## src/rtl/raybox_pkg.sv

```systemverilog
// Shared constants for the raybox input path: button bit mapping and debounce defaults.
package raybox_pkg;

    localparam int N_BUTTONS = 5;

    localparam int BTN_L   = 0;
    localparam int BTN_R   = 1;
    localparam int BTN_F   = 2;
    localparam int BTN_B   = 3;
    localparam int BTN_MAP = 4;

    // 25000 cycles of the 25 MHz pixel clock is a 1 ms sample tick.
    localparam int TICK_DIV_DEF     = 25000;
    localparam int STABLE_TICKS_DEF = 8;

    typedef enum logic {
        BTN_RELEASED = 1'b0,
        BTN_HELD     = 1'b1
    } btn_state_e;

endpackage

```

## src/rtl/raybox_buttons_debounce_bit.sv

```systemverilog
// Single-line conditioner: 2-flop synchroniser, tick-driven stability counter and level register.
// BUTTON_PRESS_PULSE_EN adds a registered one-cycle pulse on each accepted press.
module debounce_bit
    import raybox_pkg::*;
#(
    parameter int STABLE_TICKS = STABLE_TICKS_DEF
) (
    input  logic clk,
    input  logic reset,
    input  logic tick_i,
    input  logic btn_n_i,
    output logic btn_o
`ifdef BUTTON_PRESS_PULSE_EN
    ,
    output logic press_o
`endif
);

    localparam int CW = $clog2(STABLE_TICKS + 1);
    localparam logic [CW-1:0] CNT_LAST = CW'(STABLE_TICKS - 1);

    logic            s1_q;
    logic            s2_q;
    logic            sync;
    logic [CW-1:0]   cnt_q;
    btn_state_e      state_q;
`ifdef BUTTON_PRESS_PULSE_EN
    logic            press_q;
`endif

    assign sync  = ~s2_q;
    assign btn_o = (state_q == BTN_HELD);
`ifdef BUTTON_PRESS_PULSE_EN
    assign press_o = press_q;
`endif

    // Synchroniser resets to the released level so reset cannot fake a press.
    always_ff @(posedge clk) begin
        if (reset) begin
            s1_q    <= 1'b1;
            s2_q    <= 1'b1;
            cnt_q   <= '0;
            state_q <= BTN_RELEASED;
`ifdef BUTTON_PRESS_PULSE_EN
            press_q <= 1'b0;
`endif
        end else begin
            s1_q <= btn_n_i;
            s2_q <= s1_q;
`ifdef BUTTON_PRESS_PULSE_EN
            press_q <= 1'b0;
`endif
            if (tick_i) begin
                if (sync == (state_q == BTN_HELD)) begin
                    cnt_q <= '0;
                end else if (cnt_q == CNT_LAST) begin
                    cnt_q <= '0;
                    case (state_q)
                        BTN_RELEASED: begin
                            state_q <= BTN_HELD;
`ifdef BUTTON_PRESS_PULSE_EN
                            press_q <= 1'b1;
`endif
                        end
                        default: state_q <= BTN_RELEASED;
                    endcase
                end else begin
                    cnt_q <= cnt_q + 1'b1;
                end
            end
        end
    end

endmodule

```

## src/rtl/raybox_buttons.sv

```systemverilog
// Button conditioner feeding raybox: shared sample-tick prescaler plus one debouncer per line.
// BUTTON_PRESS_PULSE_EN exposes btn_press (one-clk pulse per accepted press).
module raybox_buttons
    import raybox_pkg::*;
#(
    parameter int N_BUTTONS    = raybox_pkg::N_BUTTONS,
    parameter int TICK_DIV     = TICK_DIV_DEF,
    parameter int STABLE_TICKS = STABLE_TICKS_DEF
) (
    input  logic                 clk,
    input  logic                 reset,
    input  logic [N_BUTTONS-1:0] btn_n,
    output logic [N_BUTTONS-1:0] btn,
    output logic                 tick
`ifdef BUTTON_PRESS_PULSE_EN
    ,
    output logic [N_BUTTONS-1:0] btn_press
`endif
);

    localparam int PW = $clog2(TICK_DIV);
    localparam logic [PW-1:0] PRESC_LAST = PW'(TICK_DIV - 1);

    logic [PW-1:0] presc_q;

    assign tick = (presc_q == PRESC_LAST);

    always_ff @(posedge clk) begin
        if (reset) begin
            presc_q <= '0;
        end else if (tick) begin
            presc_q <= '0;
        end else begin
            presc_q <= presc_q + 1'b1;
        end
    end

    for (genvar i = 0; i < N_BUTTONS; i++) begin : g_bit
        debounce_bit #(
            .STABLE_TICKS(STABLE_TICKS)
        ) u_bit (
            .clk     (clk),
            .reset   (reset),
            .tick_i  (tick),
            .btn_n_i (btn_n[i]),
            .btn_o   (btn[i])
`ifdef BUTTON_PRESS_PULSE_EN
            ,
            .press_o (btn_press[i])
`endif
        );
    end

endmodule

```

## config.mk

```make
export PLATFORM = ihp-sg13g2
export DESIGN_NAME = raybox_buttons
export DESIGN_NICKNAME = d
export VERILOG_FILES = /design/src/rtl/raybox_pkg.sv /design/src/rtl/raybox_buttons_debounce_bit.sv /design/src/rtl/raybox_buttons.sv
export SDC_FILE = /design/constraint.sdc
export NUM_CORES = 1
export LEC_CHECK = 0
export BUFFER_PORTS_ARGS = -buffer_cell sg13g2_buf_4
export CAP_MARGIN = 10
export CELL_PAD_IN_SITES_DETAIL_PLACEMENT = 1
export CELL_PAD_IN_SITES_GLOBAL_PLACEMENT = 2
export CORE_MARGIN = 20
export CORE_UTILIZATION = 30
export CTS_CLUSTER_DIAMETER = 100
export DETAILED_ROUTE_END_ITERATION = 10
export GPL_TIMING_DRIVEN = 0
export PLACE_DENSITY = 0.66
export SETUP_SLACK_MARGIN = 0.02
export SKIP_LAST_GASP = 1
export SLEW_MARGIN = 20
export SYNTH_ARGS = -nofsm -noshare
export SYNTH_HDL_FRONTEND = slang
export SYNTH_SLANG_ARGS = --single-unit
```

## constraint.sdc

```tcl
create_clock -name clk -period 1 [get_ports clk]
set_input_delay 0.05 -clock clk [delete_from_list [all_inputs] [get_ports clk]]
set_output_delay 0.05 -clock clk [all_outputs]
set_load 0.05 [all_outputs]
```

# After elaboration in Yosys (flattened, before gate mapping)
# Cells that the tools add are included.
# W data, S select, Z words.
[word_totals] ff_bits=50 in_bits=7 out_inout_bits=6
[op_classes] addsub=6 n_eq_ne=11 muxes=15 n_bitwise=10 reduce_logical=6
[ops] operator="$mux W4" count=10
[ops] operator="$add A4 B1 Y4 const B" count=5
[ops] operator="$eq A4 B3 Y1 const B" count=5
[ops] operator="$add A15 B1 Y15 const B" count=1
[ops] operator="$eq A15 B15 Y1 const B" count=1
[ops] operator="$reduce_and A3 Y1" count=5
[ops] operator="$not A1 Y1" count=10
[ops] operator="$eq A1 B1 Y1" count=5
[ops] operator="$mux W1" count=5
[ops] operator="$reduce_or A2 Y1" count=1

# Depth between registers and ports, before layout
# Gate-level depths: netlist of run 1.
[depth] ltp_word=4 mapped_depth=7

# Hierarchy
# From an unflattened synthesis of run 1, not the netlist that was laid out.
[hier_totals] hier_cells=211 area_unflattened_um2=4080.6
[modules_own_cells] mod="debounce_bit" instances=5 cells_per_inst=26 area_per_inst_um2=542.5 seq_area_each_um2=342.9
[modules_own_cells] mod="raybox_buttons" instances=1 cells_per_inst=81 area_per_inst_um2=1368.1 seq_area_each_um2=734.8

# Least setup slack after synthesis of run 1
# Ideal clock, no wire load.
[synth_path] kind="flip-flop to flip-flop" start="register presc_q[0]" end="register g_bit[0].u_bit.cnt_q[3]" setup_ps=146 arrival_time_ps=1074 path_slack_ps=-220 path_stages_with_launch=6 path_buffers=1 cell_sequence="dfrbpq_1 > and3_1 > buf_1 > nand3_1 > nor2_1 > a21oi_1"
[synth_between] elab_chain_cells=1
[synth_rtl] item="start: declaration" line="raybox_buttons.sv:24" text="logic [PW-1:0] presc_q;"
[synth_rtl] item="start signal: assignment" line="raybox_buttons.sv:34" text="presc_q <= presc_q + 1'b1;"
[synth_rtl] item="$eq A15 B15 Y1" line="raybox_buttons.sv:26" text="assign tick = (presc_q == PRESC_LAST);"
[synth_rtl] item="named net tick" line="raybox_buttons.sv:14" text="output logic tick"
[synth_rtl] item="end signal: assignment" line="raybox_buttons_debounce_bit.sv:68" text="cnt_q <= cnt_q + 1'b1;"
[synth_rtl] item="end: declaration" line="raybox_buttons_debounce_bit.sv:25" text="logic [CW-1:0] cnt_q;"
# The timed path passes the listed nets, and every way through them passes these cells.
# A chain may end at the register's enable or synchronous reset.

# Worst setup path after layout of run 1
[layout_path] start="register presc_q[7]" end="register presc_q[4]"
[layout_between] elab_chain_cells=2
[layout_rtl] item="$eq A15 B15 Y1" line="raybox_buttons.sv:26"
[layout_rtl] item="$reduce_or A2 Y1 (no source line)"
# No other way between the ends.

==> flow_summary_export.csv, run 1 <==
group,metric,value,unit
timing,final.setup.worst_slack,-151.9,ps
grt,gr-usage-metal3,7.661,%
timing,maxSlewViolCount,0,
grt,wire_length_of_the_first_global_routing_pass,15180,µm
critical_path,cp_max_fo,8,
placement,dp_worst_setup_slack,-503.8,ps
power,netSwitchingFraction,15.78,%
floorplan,die_x,164.9,µm
floorplan,start_util,31.12,%
power,power.clock.fraction,22.4,%
route,post-route-drc-count,0,
grt,antenna_found_initial,0,
power,power_report.internal_total,3.135,mW
critical_path,timing.rr.start,"presc_q[7]$_SDFF_PP0_",
synth,post_synth_inst_count,284,
floorplan,tapCellCount,0,
power,worst_voltage_drop_across_the_vdd_grid,6.987,mV
grt,gr-usage-metal2,13.46,%
grt,top_usage_layer,"Metal2",
floorplan,floorplan.die_area,27190,µm²
power,power.share.combinational,5.1,%
critical_path,startpoint_type,"flip-flop",
power,pwr_cell_area,574.5,nW/µm²
critical_path,crit_start,"presc_q[7]$_SDFF_PP0_",
synth,synth_cell_type_count,27,
route,ant_nets,0,
layout,final_cell_mix,"50 x tiehi, 39 x dfrbpq_1, 37 x buf_1, 26 x buf_4, 20 x nand4_1",
clock_network,insertion_delay,240,ps
power,net-switching-power,0.5875,mW
clock_network,clock-root-buffer,"buf_4",
timing,max_fanout_violation_count,0,
clock_network,clockBufferDepth,2,
route,dr.pass1.iters,4,
run,timing.max_cap.violations,0,
grt,grt_overflow_total,0,
synth,synth_seq_cells,50,
outcome,violations,"setup timing",
grt,grt_usage,5.113,%
clock_network,clock-sinks,50,
synth,syn-cell-area,4679,µm²
worst_hold_path,hold_class,"in2reg",
grt,number_of_global_route_vias_before_repair,2266,
route,routed_wirelength,9824,µm
timing,timing.max_slew.rel_slack,87.32,%
power,p_seq_share,72.4,%
critical_path,critPathArrivalTime,1280,ps
floorplan,core-area,15040,µm²
timing,worst_pin_slew,318.0,ps
clock_network,cts_max_level,3,
critical_path,worst-setup-path-type,"reg2reg",
route,routed_via_density,5.265,
timing,timing.final.crit_period,1152,ps
grt,grt_start_max_net_pins,9,
route,wire_per_inst,24.08,µm
clock_network,clk_transition_reported_paths,50,ps
layout,fraction_of_final_layout_cells_with_drive_strength_greater_than_1,25.98,%
timing,rsz0062_at_grt,"true",
timing,max_clock_freq,0.8681,GHz
timing,hold-worst-slack,165.7,ps
layout,final_core_util,43.10,%
floorplan,ioPinCount,13,
route,detail_route.iter0.violations,49,
timing,hold_viol_final,0,
layout,antenna_cells_inserted,0,
worst_hold_path,min-delay-start,"reset",
critical_path,r2r_slack,-150,ps
clock_network,tritoncts,"built",
layout,layout.cells.most_common,"tiehi",
critical_path,endpoint_kind,"flip-flop",
floorplan,fp.dieH,164.9,µm
critical_path,critPathRequiredTime,1130,ps
grt,gr-usage-metal4,0,%
placement,portBuffers,12,
synth,synth-seq-area-share,52.35,%
synth,yosysWarnings,1,
route,vias,2148,
placement,gpl.final_weighted_congestion,0.4746,
power,totalPowerFinal,3.724,mW
timing,finalSetupViolations,37,
power,leakagePower,534.0,nW
placement,place_hpwl,6710,µm
outcome,result_of_the_run,"complete, but fails checks",
synth,syn_area_per_cell,16.48,µm²
layout,p_r_area_growth_vs_syn,38.50,%
clock_network,cts_inserted_buffers,9,
synth,synth-main-ff-cell,"dfrbpq_1",
floorplan,placement_rows,32,
timing,min_period_over_period,115.2,%
timing,clock_skew,6.758,ps
layout,n_fill_cell,1044,
layout,final_nets,411,
cell type report:
class	instances	area, µm²	area share [%]
Multi-Input combinational cell	199	2212	34.13
Inverter	11	59.88	0.9239
Clock inverter	6	32.66	0.5039
Buffer	21	313.9	4.843
Tie cell	50	362.9	5.599
Clock buffer	9	130.6	2.016
Sequential cell	50	2469	38.10
Timing Repair Buffer	62	899.9	13.89
repair_timing:
item	in CTS	in global routing
endpoints found under the setup margin	44	46
hold buffers	5	0
resized for setup	56	38
endpoints found under the hold margin	5	0
setup buffers	22	15
pin swaps	23	36
registers in the layout, indices dropped and copies added (netlist names):
| name | cells |
|---|---|
| g_bit.u_bit.btn_o | 5 |
| g_bit.u_bit.s1_q | 5 |
| g_bit.u_bit.s2_q | 5 |
| presc_q | 15 |
| g_bit.u_bit.cnt_q | 20 |
synth_stat cells, types with 6 or more instances:
| cell type | number | area (µm²) |
|---|---|---|
| nand2b_1 | 17 | 154.2 |
| nand2_1 | 12 | 87.09 |
| nor2_1 | 29 | 210.5 |
| and2_1 | 12 | 108.9 |
| dfrbpq_1 | 50 | 2449 |
| nor2b_1 | 6 | 54.43 |
| nor3_1 | 23 | 208.7 |
| nor4_1 | 8 | 87.09 |
| xnor2_1 | 14 | 203.2 |
| a21oi_1 | 7 | 63.50 |
| or2_1 | 10 | 90.72 |
| nand4_1 | 20 | 217.7 |
| nand3_1 | 10 | 90.72 |
| buf_1 | 18 | 130.6 |
| inv_1 | 11 | 59.88 |
| o21ai_1 | 15 | 136.1 |
cell families (layout without fill, tap and decap cells):
family,after synthesis,after routing,synth area share (%)
and+or+nand+nor,152,152,29.59
DFF,50,50,52.35
AOI/OAI and AO/OA,24,24,4.808
xor gates and xnor gates,18,18,5.584
other,1,50,0.1551
muxes,5,5,1.939
buffers and inverters,34,109,5.584
worst max-delay path, cell delays in order, from the launching register on:
cell	delay, ps
dfrbpq_2	210
buf_1	80
nand2_2	70
nor4_2	130
buf_2	140
a21o_1	130
buf_8	90
buf_16	70
buf_16	70
nor2_2	20
power by group through the flow:
stage	clock network (mW)	registers, mW	logic (mW)
finish	0.836	2.70	0.191
CTS	0.886	2.69	0.179
detailed placement	0	2.74	0.141
global route	0.955	2.69	0.210
global placement	0	2.74	0.131
floorplan	0	2.73	0.0948
routing by layer:
| metal | vias up | wire length, µm |
|---|---|---|
| Metal5 | - | 0 |
| Metal4 | 0 | 62 |
| Metal3 | 17 | 4047 |
| Metal2 | 936 | 5714 |
| Metal1 | 1195 | - |
per-stage QoR:
step / instance area (µm²) / setup TNS [ps] / instances
floorplan: 5146 / -557.6 / 333
global placement: 5320 / -9279 / 345
detailed placement: 5400 / -16320 / 356
CTS: 6160 / -3502 / 397
global route: 6481 / -6707 / 408
finish: 6481 / -3726 / 408
final timing paths:
path,end,cells after the start
worst min-delay path,presc_q[10]$_SDFF_PP0_,5
worst min register to register,g_bit[2].u_bit.cnt_q[3]$_SDFFE_PP0P_,2
worst max-delay path,presc_q[4]$_SDFF_PP0_,9
worst max register to register,presc_q[4]$_SDFF_PP0_,9
(Power assumes the default switching activity.)
==> run 2, diff against run 1 <==
Settings changed: CORE_MARGIN 20 to not set, CORE_UTILIZATION 30 to 37, GPL_TIMING_DRIVEN 0 to 1, PLACE_DENSITY 0.66 to 0.79.
==> run 2 against run 1 <==
  * The run still ends with setup timing unresolved
  * Sequential share of layout area rose by 1.0 points
  * Count of clock-buffer cells in the layout is 1 higher
  * Sequential power barely moved
  * Die area down 20%
  * Total power is 1.1% lower
  * Clock power shrank 2.5%
  * Combinational power down 11%
  * Largest cell class unchanged
  * Highest routed layer unchanged
==> flow_summary_export.csv, run 2 (synthesis gave the netlist of run 1 again) <==
group,metric,value,unit
outcome,result_of_the_run,"complete, but fails checks",
outcome,violations,"setup timing",
route,detail_route.iter0.violations,117,
timing,hold-worst-slack,65.73,ps
route,post-route-drc-count,0,
layout,reg.largest.list,"g_bit.u_bit.cnt_q (20), presc_q (15)",
timing,finalSetupViolations,40,
floorplan,tapCellCount,0,
clock_network,clockBufferDepth,2,
layout,final_nets,422,
run,timing.max_cap.violations,0,
floorplan,core-area,12260,µm²
grt,grt_start_max_net_pins,9,
clock_network,insertion_delay,230,ps
floorplan,die_x,147.5,µm
timing,timing.max_slew.rel_slack,89.78,%
timing,max_fanout_violation_count,0,
layout,p_r_area_growth_vs_syn,34.47,%
placement,gpl.final_weighted_congestion,0.4513,
critical_path,cp_max_fo,3,
timing,worst_pin_slew,256.2,ps
route,wl_metal2,5416,µm
clock_network,clock-sinks,50,
layout,largest_reg_flops,20,
timing,max_clock_freq,0.9153,GHz
timing,hold_viol_final,0,
worst_hold_path,hold_class,"in2reg",
critical_path,timing.critical_path.max_delay_family,"simple AND/OR/NAND/NOR gates",
clock_network,cts_inserted_buffers,9,
timing,setup-tns-final,-2241,ps
critical_path,critPathArrivalTime,1210,ps
grt,antenna_found_initial,0,
critical_path,worst-setup-path-type,"reg2reg",
route,routed_wirelength,8989,µm
clock_network,clock-root-buffer,"buf_4",
placement,portBuffers,12,
power,pwr_cell_area,585.3,nW/µm²
clock_network,clk_transition_reported_paths,50,ps
power,leakagePower,367.4,nW
timing,final.setup.worst_slack,-92.48,ps
clock_network,cts_max_level,3,
timing,rsz0062_at_grt,"true",
route,dr.pass1.iters,4,
floorplan,start_util,38.17,%
timing,maxSlewViolCount,0,
power,worst_voltage_drop_across_the_vdd_grid,9.016,mV
critical_path,startpoint_type,"flip-flop",
floorplan,placement_rows,29,
critical_path,cp_bufs_invs,2,
route,routed_via_density,5.198,
timing,min_period_over_period,109.2,%
timing,timing.final.crit_period,1092,ps
critical_path,worst_path_most_repeated_cell,"buf_1",
floorplan,floorplan.die_area,21740,µm²
layout,fraction_of_final_layout_cells_with_drive_strength_greater_than_1,22.38,%
placement,place_hpwl,6579,µm
grt,grt_overflow_total,0,
route,vias,2183,
timing,clock_skew,4.372,ps
layout,layout.cells.most_common,"tiehi",
floorplan,fp.dieH,147.5,µm
route,wire_per_inst,21.40,µm
route,ant_nets,0,
layout,largest_register,"g_bit.u_bit.cnt_q",
grt,number_of_global_route_vias_before_repair,2433,
clock_network,tritoncts,"built",
layout,antenna_cells_inserted,0,
grt,grt_usage,6.007,%
critical_path,critPathMaxStageDelay,200,ps
route,metal3_wirelength,3428,µm
floorplan,ioPinCount,13,
critical_path,timing.critical_path.cells,"and3_2, nand3_1, buf_1, buf_1, nor4_2, mux2_1",
route,routed-wl-metal4,144,µm
critical_path,worst_path_max_delay_cell,"dfrbpq_2",
layout,n_fill_cell,836,
layout,final_cell_mix,"50 x tiehi, 49 x buf_1, 43 x dfrbpq_1, 23 x buf_4, 21 x nor3_1",
grt,wire_length_of_the_first_global_routing_pass,14870,µm
critical_path,endpoint_kind,"flip-flop",
critical_path,critPathRequiredTime,1120,ps
-- run 2: changes by cell type in the layout (fill, tap and decap cells not counted), sizes merged --
cell,delta
buf,+12
-- run 2: metrics by stage --
step	worst slack (ps)	std cells	utilization [%]	instance area [µm²]	power (mW)
floorplan	-35.97	333	-	5146	2.829
global placement	-78.26	386	46.04	5645	2.865
detailed placement	-89.80	386	46.04	5645	2.867
CTS	-96.46	418	50.35	6173	3.722
global route	-190.4	420	51.32	6292	3.836
finish	-92.48	420	51.32	6292	3.683
-- run 2: where the power goes --
part	internal [mW]	total [mW]	switching, mW
sequential	2.69	2.70	0.00856
combinational	0.0850	0.170	0.0847
clock	0.361	0.815	0.453
-- run 2: worst paths after layout --
check	end	startpoint	cells past startpoint	slack, ps
max	g_bit[4].u_bit.btn_o$_SDFFE_PP0P_	presc_q[0]$_SDFF_PP0_	6	-90
min	g_bit[2].u_bit.cnt_q[3]$_SDFFE_PP0P_	reset	3	70
max reg2reg	g_bit[4].u_bit.btn_o$_SDFFE_PP0P_	presc_q[0]$_SDFF_PP0_	6	-90
min reg2reg	g_bit[3].u_bit.cnt_q[3]$_SDFFE_PP0P_	g_bit[3].u_bit.cnt_q[3]$_SDFFE_PP0P_	2	290
-- run 2: worst reg2reg max path: cells and delay by family (launching register included) --
family	cells	stage delay [ps]
flip-flops	1	200
multiplexers	1	180
AND/OR/NAND/NOR	3	410
buffers and inverters	2	190
-- run 2: repair_timing --
action	CTS	global route
endpoints found under the hold margin	5	0
setup buffers	12	5
pin swaps	27	12
gates resized for setup	37	24
hold buffers	5	0
endpoints found under the setup margin	40	40
-- run 2: layout make-up --
class / count / area [µm²] / area share (%)
flip-flops and latches: 50 / 2462 / 39.13
multi-input cells: 199 / 2156 / 34.26
repair buffers: 94 / 1081 / 17.19
tie cells: 50 / 362.9 / 5.767
clock buffers: 10 / 137.9 / 2.191
inverters: 11 / 59.88 / 0.9516
clock inverters: 6 / 32.66 / 0.5190
-- run 2: routing by layer --
layer	vias up	track usage [%]	share of wire, %
Metal1	1218	-	-
Metal2	942	16.16	60
Metal3	23	8.635	38
Metal4	0	0.1485	1.6
Metal5	-	0	0
==> run 3, diff against run 2 <==
Settings changed: CORE_ASPECT_RATIO set to 1.5.
==> run 3 against run 2 <==
  * The run still ends with setup timing unresolved
  * Die area up 0.74%
  * Hold slack gained 35 ps
  * Non-clock buffer count rose by 2
  * Global-route usage about the same
  * First-iteration DRC count decreased by 26%
  * Total power about the same
  * Highest routed layer unchanged
  * Worst setup slack improved by 9.6 ps
  * Final area grew 2.9%
==> flow_summary_export.csv, run 3 (synthesis gave the netlist of run 1 again) <==
group,metric,value,unit
power,worst_voltage_drop_across_the_vdd_grid,5.111,mV
worst_hold_path,hold_class,"in2reg",
route,routed_via_density,5.092,
timing,final.setup.worst_slack,-82.91,ps
clock_network,clock-root-buffer,"buf_4",
critical_path,cp_bufs_invs,2,
route,routed_wirelength,8634,µm
run,timing.max_cap.violations,0,
critical_path,critPathRequiredTime,1130,ps
layout,final_nets,424,
clock_network,clockBufferDepth,2,
floorplan,die_x,126.8,µm
layout,n_fill_cell,868,
layout,antenna_cells_inserted,0,
outcome,result_of_the_run,"complete, but fails checks",
clock_network,clk_transition_reported_paths,50,ps
route,dr.pass1.iters,4,
timing,min_period_over_period,108.3,%
grt,grt_start_max_net_pins,9,
route,post-route-drc-count,0,
timing,timing.final.crit_period,1083,ps
route,wire_per_inst,20.46,µm
critical_path,reg2regPathDepth,6,
layout,largest_register,"g_bit.u_bit.cnt_q",
grt,grt_usage,5.971,%
placement,place_hpwl,6241,µm
critical_path,timing.rr.start,"presc_q[1]$_SDFF_PP0_",
floorplan,floorplan.die_area,21910,µm²
timing,setup-tns-final,-1230,ps
critical_path,worst_path_max_delay_cell,"dfrbpq_2",
timing,max_fanout_violation_count,0,
critical_path,critPathMaxStageDelay,200,ps
placement,portBuffers,12,
critical_path,timing.critical_path.cells,"and3_2, nand3_1, buf_4, buf_8, nor4_2, mux2_1",
floorplan,tapCellCount,0,
layout,p_r_area_growth_vs_syn,38.39,%
grt,antenna_found_initial,0,
critical_path,endpoint_kind,"flip-flop",
clock_network,cts_max_level,3,
grt,grt_overflow_total,0,
placement,dp_worst_setup_slack,-118.0,ps
timing,hold_viol_final,0,
critical_path,crit_start,"presc_q[1]$_SDFF_PP0_",
critical_path,cp_max_fo,4,
layout,reg.largest.list,"g_bit.u_bit.cnt_q (20), presc_q (15)",
clock_network,cts_inserted_buffers,9,
grt,number_of_global_route_vias_before_repair,2344,
layout,final_cell_mix,"50 x tiehi, 45 x buf_1, 41 x dfrbpq_1, 23 x buf_4, 20 x nand4_1",
worst_hold_path,worstHoldEndpoint,"g_bit[4].u_bit.cnt_q[0]$_SDFFE_PP0P_",
layout,final_area,6476,µm²
layout,layout.cells.most_common,"tiehi",
placement,gpl.final_weighted_congestion,0.4461,
outcome,violations,"setup timing",
power,pwr_cell_area,569.0,nW/µm²
critical_path,timing.critical_path.max_delay_family,"simple AND/OR/NAND/NOR gates",
timing,clock_skew,5.226,ps
floorplan,ioPinCount,13,
timing,worst_pin_slew,285.8,ps
floorplan,fp.dieH,172.7,µm
layout,regArea,2466,µm²
layout,largest_reg_flops,20,
floorplan,placement_rows,36,
timing,max_clock_freq,0.9234,GHz
timing,finalSetupViolations,35,
critical_path,critPathArrivalTime,1210,ps
power,leakagePower,362.0,nW
clock_network,tritoncts,"built",
route,detail_route.iter0.violations,86,
worst_hold_path,worstHoldPathCells,3,
floorplan,core-area,12410,µm²
critical_path,r2r_end,"g_bit[1].u_bit.btn_o$_SDFFE_PP0P_",
grt,wire_length_of_the_first_global_routing_pass,14380,µm
critical_path,r2r_slack,-80,ps
worst_hold_path,min-delay-start,"reset",
layout,fraction_of_final_layout_cells_with_drive_strength_greater_than_1,25.59,%
route,ant_nets,0,
critical_path,startpoint_type,"flip-flop",
timing,timing.max_slew.rel_slack,88.60,%
timing,maxSlewViolCount,0,
floorplan,start_util,37.70,%
route,vias,2149,
critical_path,worst-setup-path-type,"reg2reg",
clock_network,insertion_delay,240,ps
timing,rsz0062_at_grt,"true",
clock_network,clock-sinks,50,
layout,multiInputGateArea,2208,µm²
placement,detailed_place.area,5612,µm²
[run 3: area by class of cell]
class	instances	share of cell area [%]
tie	50	5.604
clock buffer	10	2.129
multi-input combinational	199	34.10
clock inverter	6	0.5043
inverter	11	0.9246
timing repair buffer	96	18.66
sequential	50	38.08
[run 3: worst max-delay path by stage]
stage	to	cells past startpoint
floorplan	presc_q[12]$_SDFF_PP0_	7
global placement	presc_q[14]$_SDFF_PP0_	6
detailed placement	presc_q[14]$_SDFF_PP0_	6
CTS	tick	5
global route	tick	5
finish	g_bit[1].u_bit.btn_o$_SDFFE_PP0P_	6
[run 3: worst reg2reg max path: stages (launching register included)]
cell      delay, ps
dfrbpq_2        200
and3_2          160
nand3_1          90
buf_4           110
buf_8            80
nor4_2          150
mux2_1          190
[run 3: layer usage]
| metal | global-route usage (%) | routed length, µm |
|---|---|---|
| Metal2 | 18.22 | 5554 |
| Metal3 | 6.960 | 2852 |
| Metal4 | 0.2195 | 227 |
| Metal5 | 0 | 0 |
[run 3: per-stage QoR]
step,hold WS (ps),total power [mW],utilization (%),std cells
floorplan,155.2,2.829,-,333
global placement,229.6,2.862,45.22,380
detailed placement,229.1,2.864,45.22,380
CTS,13.86,3.720,51.27,420
global route,95.90,3.815,52.18,422
finish,101.2,3.684,52.18,422
[run 3: power breakdown]
part           switching (mW)  internal (mW)
logic                  0.0834         0.0845
registers             0.00784           2.69
clock network           0.457          0.361
[run 3: what timing repair did]
item / in CTS / in global routing
gates resized for setup: 57 / 20
pin swaps: 43 / 34
setup buffers: 21 / 9
hold endpoints to repair: 5 / 2
gates cloned: 0 / 0
hold buffers: 5 / 1
endpoints found under the setup margin: 38 / 40
